**config.mk**
```make
export PLATFORM = asap7
export DESIGN_NAME = three_input_debouncer_flat
export DESIGN_NICKNAME = d
export VERILOG_FILES = /design/src/rtl/debounce_pkg.sv /design/src/rtl/three_input_debouncer_if.sv /design/src/rtl/debounce_channel.sv /design/src/rtl/three_input_debouncer.sv /design/src/flat_wrapper.sv
export SDC_FILE = /design/constraint.sdc
export NUM_CORES = 1
export LEC_CHECK = 0
export ABC_AREA = 1
export BUFFER_PORTS_ARGS = -buffer_cell BUFx2_ASAP7_75t_R
export CAP_MARGIN = 20
export CORE_ASPECT_RATIO = 0.7
export CORE_MARGIN = 1.5
export CORE_UTILIZATION = 55
export CORNER = TC
export DETAILED_ROUTE_END_ITERATION = 12
export PLACE_DENSITY = 0.74
export SKIP_CTS_REPAIR_TIMING = 1
export SLEW_MARGIN = 20
export SYNTH_ARGS = -nofsm -noshare
export SYNTH_HDL_FRONTEND = slang
export SYNTH_HIERARCHICAL = 1
export SYNTH_MINIMUM_KEEP_SIZE = 0
export SYNTH_SLANG_ARGS = --single-unit
```
**constraint.sdc**
```tcl
# times in ps, capacitances in fF
create_clock -name clk -period 290 [get_ports clk]
set_input_delay 29 -clock clk [delete_from_list [all_inputs] [get_ports clk]]
set_output_delay 29 -clock clk [all_outputs]
set_load 10 [all_outputs]
```
**src/rtl/debounce_pkg.sv**
```systemverilog
// Shared types and defaults for the three-channel switch debouncer.
package debounce_pkg;

    // Per-channel state: STABLE while out tracks sync, COUNTING while a new level is being qualified
    typedef enum logic {
        ST_STABLE   = 1'b0,
        ST_COUNTING = 1'b1
    } ch_state_e;

    localparam int unsigned DEF_STABLE_CYCLES = 4;
    localparam int unsigned DEF_CNT_W         = 16;

endpackage

```
**src/rtl/three_input_debouncer_if.sv**
```systemverilog
// Raw switch levels in, debounced levels and strobes out.
// DEBOUNCE_RISE_PULSE_EN adds the per-channel rising-edge pulses.
interface three_input_debouncer_if;

    logic a_raw;
    logic b_raw;
    logic c_raw;
    logic a;
    logic b;
    logic c;
    logic changed;
`ifdef DEBOUNCE_RISE_PULSE_EN
    logic a_rise;
    logic b_rise;
    logic c_rise;

    modport master (
        output a_raw, b_raw, c_raw,
        input  a, b, c, changed, a_rise, b_rise, c_rise
    );

    modport slave (
        input  a_raw, b_raw, c_raw,
        output a, b, c, changed, a_rise, b_rise, c_rise
    );
`else
    modport master (
        output a_raw, b_raw, c_raw,
        input  a, b, c, changed
    );

    modport slave (
        input  a_raw, b_raw, c_raw,
        output a, b, c, changed
    );
`endif

endinterface

```
**src/rtl/debounce_channel.sv**
```systemverilog
// One debounce channel: 2-FF synchronizer, then a stability counter gating the output.
// DEBOUNCE_RISE_PULSE_EN adds the registered rise pulse.
module debounce_channel
    import debounce_pkg::*;
#(
    parameter int unsigned STABLE_CYCLES = DEF_STABLE_CYCLES,
    parameter int unsigned CNT_W         = DEF_CNT_W
) (
    input  logic clk,
    input  logic rst_n,
    input  logic raw,
    output logic out,
    output logic accept
`ifdef DEBOUNCE_RISE_PULSE_EN
    ,
    output logic rise
`endif
);

    localparam logic [CNT_W-1:0] CNT_LAST = CNT_W'(STABLE_CYCLES - 1);

    logic             sync1_q;
    logic             sync2_q;
    ch_state_e        state_q;
    ch_state_e        state_d;
    logic [CNT_W-1:0] cnt_q;
    logic [CNT_W-1:0] cnt_d;
    logic             out_q;
    logic             out_d;
    logic             rise_d;

    // Metastability guard: raw is asynchronous to clk
    always_ff @(posedge clk or negedge rst_n) begin
        if (!rst_n) begin
            sync1_q <= 1'b0;
            sync2_q <= 1'b0;
        end else begin
            sync1_q <= raw;
            sync2_q <= sync1_q;
        end
    end

    always_ff @(posedge clk or negedge rst_n) begin
        if (!rst_n) begin
            state_q <= ST_STABLE;
            cnt_q   <= '0;
            out_q   <= 1'b0;
        end else begin
            state_q <= state_d;
            cnt_q   <= cnt_d;
            out_q   <= out_d;
        end
    end

    // Counter only climbs to CNT_LAST before the state leaves COUNTING, so it never wraps
    always_comb begin
        state_d = state_q;
        cnt_d   = cnt_q;
        out_d   = out_q;
        accept  = 1'b0;
        rise_d  = 1'b0;
        case (state_q)
            ST_STABLE: begin
                cnt_d = '0;
                if (sync2_q != out_q) begin
                    state_d = ST_COUNTING;
                    cnt_d   = CNT_W'(1);
                end
            end
            ST_COUNTING: begin
                if (sync2_q == out_q) begin
                    state_d = ST_STABLE;
                    cnt_d   = '0;
                end else if (cnt_q == CNT_LAST) begin
                    state_d = ST_STABLE;
                    cnt_d   = '0;
                    out_d   = sync2_q;
                    accept  = 1'b1;
                    rise_d  = sync2_q;
                end else begin
                    cnt_d = cnt_q + CNT_W'(1);
                end
            end
        endcase
    end

    assign out = out_q;

`ifdef DEBOUNCE_RISE_PULSE_EN
    logic rise_q;

    always_ff @(posedge clk or negedge rst_n) begin
        if (!rst_n) begin
            rise_q <= 1'b0;
        end else begin
            rise_q <= rise_d;
        end
    end

    assign rise = rise_q;
`else
    logic unused_rise;
    assign unused_rise = rise_d;
`endif

endmodule

```
**src/rtl/three_input_debouncer.sv**
```systemverilog
// Conditions three raw switch levels into clean debounced inputs for the 3-input NOR.
// DEBOUNCE_RISE_PULSE_EN adds a_rise/b_rise/c_rise.
module three_input_debouncer
    import debounce_pkg::*;
#(
    parameter int unsigned STABLE_CYCLES = DEF_STABLE_CYCLES,
    parameter int unsigned CNT_W         = DEF_CNT_W
) (
    input logic                    clk,
    input logic                    rst_n,
    three_input_debouncer_if.slave dbus
);

    logic accept_a;
    logic accept_b;
    logic accept_c;
    logic changed_q;

    debounce_channel #(
        .STABLE_CYCLES (STABLE_CYCLES),
        .CNT_W         (CNT_W)
    ) u_chan_a (
        .clk    (clk),
        .rst_n  (rst_n),
        .raw    (dbus.a_raw),
        .out    (dbus.a),
        .accept (accept_a)
`ifdef DEBOUNCE_RISE_PULSE_EN
        ,
        .rise   (dbus.a_rise)
`endif
    );

    debounce_channel #(
        .STABLE_CYCLES (STABLE_CYCLES),
        .CNT_W         (CNT_W)
    ) u_chan_b (
        .clk    (clk),
        .rst_n  (rst_n),
        .raw    (dbus.b_raw),
        .out    (dbus.b),
        .accept (accept_b)
`ifdef DEBOUNCE_RISE_PULSE_EN
        ,
        .rise   (dbus.b_rise)
`endif
    );

    debounce_channel #(
        .STABLE_CYCLES (STABLE_CYCLES),
        .CNT_W         (CNT_W)
    ) u_chan_c (
        .clk    (clk),
        .rst_n  (rst_n),
        .raw    (dbus.c_raw),
        .out    (dbus.c),
        .accept (accept_c)
`ifdef DEBOUNCE_RISE_PULSE_EN
        ,
        .rise   (dbus.c_rise)
`endif
    );

    // Coincident accepts on several channels merge into one strobe
    always_ff @(posedge clk or negedge rst_n) begin
        if (!rst_n) begin
            changed_q <= 1'b0;
        end else begin
            changed_q <= accept_a | accept_b | accept_c;
        end
    end

    assign dbus.changed = changed_q;

endmodule

```
**src/flat_wrapper.sv**
```systemverilog
// flat-port wrapper written by rule: the top's interface ports become plain ports
module three_input_debouncer_flat import debounce_pkg::*;
#(
    parameter int unsigned STABLE_CYCLES = DEF_STABLE_CYCLES,
    parameter int unsigned CNT_W         = DEF_CNT_W
)
  (clk, rst_n, dbus_a_raw, dbus_b_raw, dbus_c_raw, dbus_a, dbus_b, dbus_c, dbus_changed);
  three_input_debouncer_if dbus_i ();
  input logic clk;
  input logic rst_n;
  input wire logic [$bits(dbus_i.a_raw)-1:0] dbus_a_raw;
  input wire logic [$bits(dbus_i.b_raw)-1:0] dbus_b_raw;
  input wire logic [$bits(dbus_i.c_raw)-1:0] dbus_c_raw;
  output wire logic [$bits(dbus_i.a)-1:0] dbus_a;
  output wire logic [$bits(dbus_i.b)-1:0] dbus_b;
  output wire logic [$bits(dbus_i.c)-1:0] dbus_c;
  output wire logic [$bits(dbus_i.changed)-1:0] dbus_changed;
  assign dbus_i.a_raw = dbus_a_raw;
  assign dbus_i.b_raw = dbus_b_raw;
  assign dbus_i.c_raw = dbus_c_raw;
  assign dbus_a = dbus_i.a;
  assign dbus_b = dbus_i.b;
  assign dbus_c = dbus_i.c;
  assign dbus_changed = dbus_i.changed;
  three_input_debouncer #(.STABLE_CYCLES(STABLE_CYCLES), .CNT_W(CNT_W)) u_core (.clk(clk), .rst_n(rst_n), .dbus(dbus_i));
endmodule
```
==> run_results.csv, run 1 <==
group,metric,value,unit
routing,drtPass1Iterations,2,
cells_and_area,final_cell_mix,"72 x NAND2x1, 66 x NOR2x1, 61 x DFFASRHQNx1, 61 x TIEHIx1, 45 x AND2x2",
cells_and_area,n_antenna_cell,0,
worst_setup_path,worstPathArrival,314,ps
power,total_power,0.648,mW
die,core,103,um2
sta,period_needed,270,ps
clock_tree,clk_pin_slew,24,ps
power,p_per_area,9560,nW/um2
flow_run,drv_cap,0,
logic_synthesis,yosysTopAreaCell,"DFFASRHQNx1",
sta,skew,4.11,ps
routing,wl,941,um
grt,busiest_layer,"M2",
worst_setup_path,crit_family,"simple AND/OR/NAND/NOR gates",
sta,slew_headroom,54.9,%
sta,worst_pin_slew,144,ps
logic_synthesis,synth_area_leaders,"DFFASRHQNx1 39%, NAND2x1 11%, NOR2x1 9.8%",
cells_and_area,area_growth,15.3,%
die,fp.dieH,11.6,um
logic_synthesis,synth_top_area_share,39.4,%
cells_and_area,fin_nets,532,
worst_setup_path,max_stage_delay,81,ps
logic_synthesis,synth_cells,423,
cells_and_area,drive_above_1_share,32.1,%
grt,grt_pass1_vias,3399,
grt,use_m2,17.1,%
grt,grt-ovfl-total,0,
cells_and_area,mostFrequentLayoutCell,"NAND2x1",
logic_synthesis,ys_warn_count,36,
placed_design,dpl-instance-area,65.0,um2
sta,setup-violations-final,0,
worst_setup_path,critPathBufInv,1,
power,power.leakage,51.7,nW
worst_setup_path,end_kind,"flop",
status,outcome,"complete, no violations",
die,die_w,15.4,um
die,fp.dieArea,179,um2
routing,first_iter_violations,67,
clock_tree,clock-root-buffer,"BUFx4",
die,io_pins,9,
cells_and_area,postLayoutCellArea,67.8,um2
die,rows,31,
clock_tree,numCtsBuffers,9,
logic_synthesis,ys_seq_elements,61,
sta,finalCritPeriodShare,92.9,%
sta,rsz0062_at_grt,"no",
sta,tns,0,ps
grt,grt_max_degree,62,
placed_design,dpl.hpwl,729,um
logic_synthesis,syn_area_per_cell,0.139,um2
routing,wl_per_cell,1.58,um
die,start_util,57.0,%
clock_tree,cts_num_sinks,61,
grt,track_usage,6.84,%
power,vdd_drop_max,3530,uV
grt,grt_use_m3,12.9,%
routing,num_vias,3700,
sta,hold_violations,0,
sta,timing.fmax,3710,MHz
grt,global_route.usage.m4,2.06,%
clock_tree,clk_path_buf_depth,2,
sta,drv_slew,0,
clock_tree,htreeDepth,3,
routing,route.detailed.drc,0,
clock_tree,clk_latency,62,ps
worst_setup_path,worst-endpoint-required,334,ps
placed_design,portBuffers,8,
logic_synthesis,synth_cell_types,22,
worst_setup_path,path_max_fanout,6,
logic_synthesis,syn_area,58.8,um2
routing,antenna_left,0,
worst_setup_path,cpMaxStageDelayCell,"DFFASRHQNx1",
grt,grt_pass1_wl,1570,um
placed_design,finalWeightedCongestion,0.534,
worst_setup_path,cp-start-kind,"flop",
worst_setup_path,crit_chain,"NOR2x2 -> NAND2x1 -> NOR2x1 -> AOI21x1 -> BUFx3 -> AND3x2",
worst_hold_path,hold_class,"in -> async",
routing,vias_per_cell,6.23,
clock_tree,tritoncts,"built",
worst_setup_path,criticalPathCategory,"reg -> reg",
logic_synthesis,ys_seq_area_share,39.4,%
stage by stage:
step | utilization (%) | instances | setup slack [ps] | hold WS [ps]
detailed placement | 63.0 | 567 | 26.9 | 34.5
finish | 65.7 | 594 | 20.5 | 9.21
CTS | 65.0 | 583 | 22.8 | -36.7
global placement | 63.0 | 567 | 28.8 | 34.5
floorplan | - | 480 | 54.1 | 7.84
global route | 65.7 | 594 | 12.5 | 12.4
cell usage after synthesis (all sizes together):
master and count:
AO21 9, OAI21 18, BUF 6, NAND2 82
XOR2 6, AOI21 6, AND3 15, NAND3 12
NOR3 6, AND2 48, XNOR2 6, TIEHI 4
AND4 6, OA21 12, INV 47, DFFASRHQN 61
NOR2 79
worst min-delay path, delay by kind of cell:
kind | cells | cell delay [ps]
buf+inv | 4 | 77
worst paths after layout:
path,from,to,slack (ps),cells after the start
worst min-delay path,rst_n,u_core/u_chan_a/cnt_q[10],9,4
worst min register to register,u_core/u_chan_a/sync1_q,u_core/u_chan_a/sync2_q,46,1
max in group asynchronous,rst_n,u_core/u_chan_b/cnt_q[11],227,4
worst max-delay path,u_core/u_chan_b/cnt_q[0],u_core/u_chan_b/cnt_q[8],20,6
worst max register to register,u_core/u_chan_b/cnt_q[0],u_core/u_chan_b/cnt_q[8],20,6
min in group clk,dbus_a_raw,u_core/u_chan_a/sync1_q,15,4
registers in the layout, summed over array words and instances, names as in the netlist:
name / cells
u_core/u_chan_a/sync2_q: 1
u_core/u_chan_b/cnt_q: 16
u_core/u_chan_c/sync1_q: 1
u_core/u_chan_a/cnt_q: 16
u_core/u_chan_b/out: 1
u_core/u_chan_c/state_q: 1
u_core/u_chan_a/sync1_q: 1
u_core/u_chan_b/sync1_q: 1
u_core/u_chan_b/sync2_q: 1
u_core/u_chan_a/state_q: 1
u_core/u_chan_c/out: 1
u_core/u_chan_c/sync2_q: 1
u_core/u_chan_c/cnt_q: 16
u_core/u_chan_b/state_q: 1
u_core/dbus.changed: 1
u_core/u_chan_a/out: 1
area by class of cell:
type | instances | area [um2]
Inverter | 47 | 2.10
Clock inverter | 5 | 0.700
Sequential cell | 61 | 23.1
Multi-Input combinational cell | 305 | 32.5
Timing Repair Buffer | 42 | 3.57
Fill cell | 554 | 35.3
Tie cell | 61 | 2.67
Clock buffer | 11 | 1.30
Tap cell | 62 | 1.81
where the power goes:
part	switching (mW)	internal, mW
sequential	0.0287	0.191
clock	0.104	0.0916
combinational	0.151	0.0817
total	0.283	0.364
routing by layer:
layer  routed length [um]  part of all wire [%]  up-vias
M3                    455                    48      140
M4                     67                   7.1       15
M5                     11                   1.2        0
M6                      0                     0        0
M1                      -                     -     1452
M2                    407                    43     2093
M7                      0                     0        -
cell families after synthesis:
kind of cell	count (synthesis)	synth area share [%]
xor gates and xnor gates	12	3.28
and+or+nand+nor	248	43.8
AOI/OAI and AO/OA	45	8.19
other	4	0.298
buffers and inverters	53	5.06
DFF	61	39.4
Power figures use the tool's default switching activity.
==> inputs of run 2 (changes only) <==
--- a/config.mk
+++ b/config.mk
@@ -8,16 +8,17 @@
 export ABC_AREA = 1
 export BUFFER_PORTS_ARGS = -buffer_cell BUFx2_ASAP7_75t_R
 export CAP_MARGIN = 20
+export CELL_PAD_IN_SITES_DETAIL_PLACEMENT = 1
+export CELL_PAD_IN_SITES_GLOBAL_PLACEMENT = 2
 export CORE_ASPECT_RATIO = 0.7
 export CORE_MARGIN = 1.5
-export CORE_UTILIZATION = 55
+export CORE_UTILIZATION = 43
 export CORNER = TC
 export DETAILED_ROUTE_END_ITERATION = 12
-export PLACE_DENSITY = 0.74
+export GPL_TIMING_DRIVEN = 0
+export PLACE_DENSITY_LB_ADDON = 0.1
 export SKIP_CTS_REPAIR_TIMING = 1
 export SLEW_MARGIN = 20
 export SYNTH_ARGS = -nofsm -noshare
 export SYNTH_HDL_FRONTEND = slang
-export SYNTH_HIERARCHICAL = 1
-export SYNTH_MINIMUM_KEEP_SIZE = 0
 export SYNTH_SLANG_ARGS = --single-unit
==> run 2 against run 1 <==
Net effect: sequential cell count is the same; design area down 7.3%; first-iteration DRC count increased by 27%; power is 4.0% lower; count of clock-buffer cells in the layout is 2 higher; largest power group is now registers; clock power is 4% higher; highest routed layer unchanged; sequential share of layout area increased by 2.7 points; synthesized area fell by 6.3%; critical path type unchanged; via count shrank 7.5%; sequential power hardly changed; clock skew decreased by 0.090 ps.
==> run_results.csv, run 2 <==
group,metric,value,unit
status,outcome,"complete, no violations",
grt,grt_pass1_wl,1590,um
sta,drv_slew,0,
placed_design,dpl-instance-area,60.3,um2
sta,slew_headroom,35.7,%
routing,wl_per_cell,1.66,um
grt,grt_pass1_vias,3300,
worst_setup_path,cp-start-kind,"flop",
routing,antenna_left,0,
logic_synthesis,yosys-top-cells-count,"93 x NAND2x1, 68 x NOR2x1, 61 x DFFASRHQNx1, 52 x INVx1, 21 x AND2x2",
logic_synthesis,synth_most_common_cell,"NAND2x1",
routing,drtPass1Iterations,2,
clock_tree,cts_num_sinks,61,
cells_and_area,fin_nets,505,
worst_setup_path,end_kind,"flop",
sta,finalCritPeriodShare,94.8,%
sta,timing.fmax,3640,MHz
sta,setup-violations-final,0,
placed_design,dpl.hpwl,702,um
die,start_util,44.4,%
sta,hold_violations,0,
cells_and_area,drive_above_1_share,17.3,%
sta,fin_hold_ws,8.44,ps
routing,first_iter_violations,85,
die,rows,34,
worst_hold_path,hold_class,"in -> async",
power,vdd_drop_max,2310,uV
cells_and_area,n_antenna_cell,0,
sta,worst_pin_slew,206,ps
logic_synthesis,synth_area_leaders,"DFFASRHQNx1 42%, NAND2x1 15%, NOR2x1 11%",
worst_setup_path,worst-endpoint-required,333,ps
power,switching_share,40.8,%
clock_tree,clock-root-buffer,"BUFx4",
worst_setup_path,criticalPathCategory,"reg -> reg",
die,io_pins,9,
clock_tree,htreeDepth,3,
worst_setup_path,path_max_fanout,10,
routing,num_vias,3424,
logic_synthesis,synth_ff_type,"DFFASRHQNx1",
sta,rsz0062_at_grt,"no",
cells_and_area,final_cell_mix,"93 x NAND2x1, 68 x NOR2x1, 61 x DFFASRHQNx1, 61 x TIEHIx1, 52 x INVx1",
clock_tree,clk_path_buf_depth,2,
cells_and_area,fillCellCount,870,
clock_tree,numCtsBuffers,9,
power,switching_power,0.254,mW
die,fp.dieArea,206,um2
placed_design,portBuffers,8,
placed_design,finalWeightedCongestion,0.534,
clock_tree,tritoncts,"built",
clock_tree,clk_pin_slew,21,ps
power,power.leakage,43.4,nW
logic_synthesis,synth_cells,411,
grt,grt-ovfl-total,0,
logic_synthesis,ys_seq_elements,61,
worst_setup_path,worstPathArrival,318,ps
logic_synthesis,ys_seq_area_share,42.0,%
logic_synthesis,synth_cell_types,23,
cells_and_area,mostFrequentLayoutCell,"NAND2x1",
sta,tns,0,ps
clock_tree,clk_latency,62,ps
power,p_per_area,9900,nW/um2
cells_and_area,postLayoutCellArea,62.8,um2
cells_and_area,reg.largest.list,"u_core.u_chan_a.cnt_q: 16 flops, u_core.u_chan_b.cnt_q: 16 flops, u_core.u_chan_c.cnt_q: 16 flops",
grt,grt_max_degree,62,
flow_run,drv_cap,0,
logic_synthesis,syn_area,55.1,um2
logic_synthesis,synth_top_area_share,42.0,%
logic_synthesis,async_reset_ff_share,100,%
sta,skew,4.02,ps
die,fp.dieH,12.5,um
logic_synthesis,ys_warn_count,1,
cells_and_area,area_growth,14.1,%
logic_synthesis,yosysTopAreaCell,"DFFASRHQNx1",
die,die_w,16.5,um
power,power_frac_comb,32.6,%
sta,period_needed,275,ps
power,p_int,0.368,mW
power,pwr-share-seq,34.9,%
routing,route.detailed.drc,0,
grt,track_usage,6.03,%
routing,wl,952,um
power,clkPwrFrac,32.5,%
routing,vias_per_cell,5.99,
die,core,124,um2
logic_synthesis,syn_area_per_cell,0.134,um2
-- run 2: changes by cell type after synthesis, moves of 4 or more --
| cell | before | now |
|---|---|---|
| AND2x2 | 45 | 21 |
| AND3x1 | 0 | 19 |
| AND3x2 | 6 | 0 |
| AND3x4 | 9 | 0 |
| AOI21x1 | 6 | 15 |
| BUFx3 | 0 | 5 |
| BUFx6f | 6 | 2 |
| INVx1 | 44 | 52 |
| NAND2x1 | 72 | 93 |
| NAND2x2 | 10 | 1 |
| NOR2x2 | 13 | 4 |
| OA21x2 | 12 | 6 |
| OAI21x1 | 18 | 11 |
-- run 2: stage by stage --
stage	utilization (%)	total power [mW]	worst slack [ps]	cells
3_3_place_gp	48.6	0.421	10.8	547
2_1_floorplan	-	0.391	41.2	471
4_1_cts	50.1	0.627	12.7	562
6_report	50.7	0.622	15.1	572
5_1_grt	50.7	0.650	4.81	572
3_5_place_dp	48.6	0.424	12.9	547
-- run 2: kinds of logic after synthesis --
kind of cell	after synthesis	share of synthesized area, %
AO/OA/AOI/OAI	43	8.37
flip-flops	61	42.0
other	1	0.0794
XOR/XNOR	12	3.50
buffers and inverters	60	5.61
AND/OR/NAND/NOR	234	40.4
-- run 2: worst paths after layout --
| check | cells after the start | startpoint | slack [ps] | end |
|---|---|---|---|---|
| max | 6 | u_core.u_chan_b.cnt_q[9] | 15 | u_core.u_chan_b.cnt_q[13] |
| min | 2 | rst_n | 8 | u_core.u_chan_b.cnt_q[13] |
| max reg2reg | 6 | u_core.u_chan_b.cnt_q[9] | 15 | u_core.u_chan_b.cnt_q[13] |
| min reg2reg | 1 | u_core.u_chan_c.sync1_q | 48 | u_core.u_chan_c.sync2_q |
| max in group asynchronous | 2 | rst_n | 227 | u_core.u_chan_c.cnt_q[2] |
| min in group clk | 4 | dbus_b_raw | 17 | u_core.u_chan_b.sync1_q |
-- run 2: per-layer routing --
metal / global-route usage [%] / vias up / wire length (um)
M6: 0 / 0 / 0
M7: 0 / - / 0
M5: 1.26 / 0 / 10
M2: 15.6 / 1921 / 468
M1: - / 1384 / -
M4: 1.87 / 14 / 51
M3: 10.8 / 105 / 422
-- run 2: critical path, cell delays in order (launching register included) --
cell         delay [ps]
DFFASRHQNx1          85
AND2x2               34
NAND2x1              18
NOR2x2               18
AOI21x1              54
INVx4                26
AOI21x1              17
-- run 2: layout make-up --
class | count | area (um2) | share of cell area (%)
buffer | 7 | 0.729 | 1.16
tie | 61 | 2.67 | 4.25
inverter | 53 | 2.36 | 3.76
tap | 68 | 1.98 | 3.16
sequential | 61 | 23.1 | 36.8
clock buffer | 13 | 1.68 | 2.67
multi-input combinational | 289 | 28.8 | 45.8
timing repair buffer | 18 | 1.33 | 2.11
clock inverter | 2 | 0.160 | 0.255
-- run 2: power groups by stage --
| stage | registers (mW) | logic (mW) | clock network [mW] |
|---|---|---|---|
| 2_1_floorplan | 0.219 | 0.173 | 0 |
| 3_3_place_gp | 0.222 | 0.200 | 0 |
| 3_5_place_dp | 0.222 | 0.202 | 0 |
| 4_1_cts | 0.217 | 0.203 | 0.207 |
| 5_1_grt | 0.219 | 0.216 | 0.215 |
| 6_report | 0.217 | 0.203 | 0.202 |
==> inputs of run 3 (changes only) <==
--- a/config.mk
+++ b/config.mk
@@ -17,6 +17,7 @@
 export DETAILED_ROUTE_END_ITERATION = 12
 export GPL_TIMING_DRIVEN = 0
 export PLACE_DENSITY_LB_ADDON = 0.1
+export REMOVE_ABC_BUFFERS = 1
 export SKIP_CTS_REPAIR_TIMING = 1
 export SLEW_MARGIN = 20
 export SYNTH_ARGS = -nofsm -noshare
==> run 3 against run 2 <==
Net effect: highest routed layer unchanged; wire length grew 2.4%; power rose by 0.39%; core utilization rose by 0.29 points; largest cell class unchanged; critical endpoint unchanged; sequential cell count unchanged; first-iteration DRC count fell by 52%; clock power shrank 3%.
==> run_results.csv, run 3 (same netlist as run 2, synthesis figures left out) <==
group,metric,value,unit
worst_setup_path,criticalPathCategory,"reg -> reg",
grt,track_usage,6.01,%
clock_tree,tritoncts,"built",
clock_tree,clk_pin_slew,23,ps
die,fp.dieH,12.5,um
sta,rsz0062_at_grt,"no",
sta,drv_slew,0,
grt,grt_max_degree,25,
placed_design,portBuffers,8,
worst_setup_path,reg2reg_slack,15,ps
grt,grt_pass1_wl,1590,um
power,total_power,0.625,mW
routing,drtPass1Iterations,2,
die,io_pins,9,
status,outcome,"complete, no violations",
placed_design,finalWeightedCongestion,0.529,
worst_setup_path,worstRegToRegCells,6,
die,core,124,um2
grt,grt_pass1_vias,3346,
cells_and_area,n_antenna_cell,0,
die,fp.dieArea,206,um2
routing,first_iter_violations,41,
cells_and_area,fillCellCount,870,
cells_and_area,reg.largest.list,"u_core.u_chan_a.cnt_q: 16 flops, u_core.u_chan_b.cnt_q: 16 flops, u_core.u_chan_c.cnt_q: 16 flops",
routing,antenna_left,0,
cells_and_area,postLayoutCellArea,63.2,um2
worst_setup_path,cpMaxStageDelayCell,"DFFASRHQNx1",
sta,finalCritPeriodShare,94.8,%
worst_setup_path,max_stage_delay,84,ps
placed_design,dpl.hpwl,721,um
die,start_util,44.4,%
clock_tree,cts_num_sinks,61,
sta,worst_pin_slew,108,ps
clock_tree,htreeDepth,3,
sta,hold_violations,0,
power,power.leakage,43.4,nW
worst_setup_path,worstPathArrival,319,ps
cells_and_area,mostFrequentLayoutCell,"NAND2x1",
sta,period_needed,275,ps
worst_setup_path,reg2reg_from,"u_core.u_chan_b.cnt_q[9]",
sta,slew_headroom,66.3,%
routing,vias_per_cell,6.05,
clock_tree,numCtsBuffers,9,
routing,route.detailed.drc,0,
worst_setup_path,crit_chain,"AND2x2 -> NAND2x1 -> NOR2x2 -> AOI21x1 -> INVx4 -> AOI21x1",
worst_hold_path,hold_class,"in -> async",
routing,wl_per_cell,1.70,um
clock_tree,clk_latency,63,ps
sta,timing.fmax,3640,MHz
sta,setup-violations-final,0,
flow_run,drv_cap,0,
clock_tree,clk_path_buf_depth,2,
cells_and_area,fin_nets,506,
cells_and_area,drive_above_1_share,17.6,%
worst_setup_path,timing.rr.end,"u_core.u_chan_b.cnt_q[13]",
placed_design,dpl-instance-area,60.1,um2
cells_and_area,final_cell_mix,"93 x NAND2x1, 68 x NOR2x1, 61 x DFFASRHQNx1, 61 x TIEHIx1, 52 x INVx1",
routing,num_vias,3472,
clock_tree,clock-root-buffer,"BUFx4",
die,die_w,16.5,um
die,rows,34,
worst_setup_path,worst-endpoint-required,334,ps
power,vdd_drop_max,2890,uV
grt,grt-ovfl-total,0,
cells_and_area,final-instance-count-excl-fill,574,
routing,wl,975,um
worst_setup_path,end_kind,"flop",
worst_setup_path,cp-start-kind,"flop",
sta,tns,0,ps
worst_setup_path,path_max_fanout,10,
sta,skew,4.40,ps
cells_and_area,area_growth,14.8,%
placed_design,dp.cells,542,
worst_setup_path,cpMostUsedCell,"AOI21x1",
power,p_per_area,9890,nW/um2
==> run 3: cell count changes in the layout (fill, tap and decap cells not counted) <==
cell	previous run	this run
BUFx16f	0	1
BUFx3	6	2
BUFx8	2	0
BUFx12f	0	1
BUFx2	17	21
INVx5	0	1
INVx4	2	3
==> run 3: routing by layer <==
metal  vias to the layer above  routed length, um  GRT usage, %  part of all wire, %
M7                           -                  0             0                    0
M5                           0                 12          1.16                  1.2
M4                          16                 45          1.99                  4.6
M2                        1980                468          15.1                   48
M6                           0                  0             0                    0
M1                        1387                  -             -                    -
M3                          89                447          11.1                   46
==> run 3: through the flow <==
step,utilization [%],worst slack [ps],hold WS (ps)
2_1_floorplan,-,29.3,7.84
3_3_place_gp,48.0,-2.14,34.4
3_5_place_dp,48.5,0.384,34.5
4_1_cts,49.9,1.57,-37.6
5_1_grt,51.0,0.282,10.0
6_report,51.0,15.2,12.3
==> run 3: layout make-up <==
cell class                      instances  area, um2  area share, %
Timing Repair Buffer                   26       2.51           3.97
Sequential cell                        61       23.1           36.6
Clock buffer                           12       1.40           2.22
Tie cell                               61       2.67           4.22
Inverter                               53       2.36           3.74
Clock inverter                          4      0.350          0.554
Tap cell                               68       1.98           3.14
Multi-Input combinational cell        289       28.8           45.6
==> run 3: worst max-delay path, delay by kind of cell (launching register included) <==
| family | cells | cell delay (ps) |
|---|---|---|
| buf+inv | 1 | 26 |
| compound gates | 2 | 71 |
| flops | 1 | 84 |
| simple gates | 3 | 70 |
==> run 3: how the worst max path moves through the flow <==
stage / startpoint / to / slack (ps)
detailed placement: u_core.u_chan_c.cnt_q[5] / u_core.u_chan_c.cnt_q[11] / 0.4
global placement: u_core.u_chan_c.cnt_q[5] / u_core.u_chan_c.cnt_q[11] / -2
floorplan: u_core.u_chan_c.cnt_q[5] / u_core.u_chan_c.cnt_q[11] / 29
finish: u_core.u_chan_b.cnt_q[9] / u_core.u_chan_b.cnt_q[13] / 15
global route: u_core.u_chan_b.cnt_q[9] / u_core.u_chan_b.cnt_q[13] / 0.3
CTS: u_core.u_chan_c.cnt_q[5] / u_core.u_chan_c.cnt_q[11] / 2
==> run 3: power breakdown <==
part / switching, mW / internal, mW / leakage (nW)
Clock: 0.101 / 0.0945 / 2.17
Combinational: 0.138 / 0.0754 / 32.1
Sequential: 0.0250 / 0.191 / 9.05
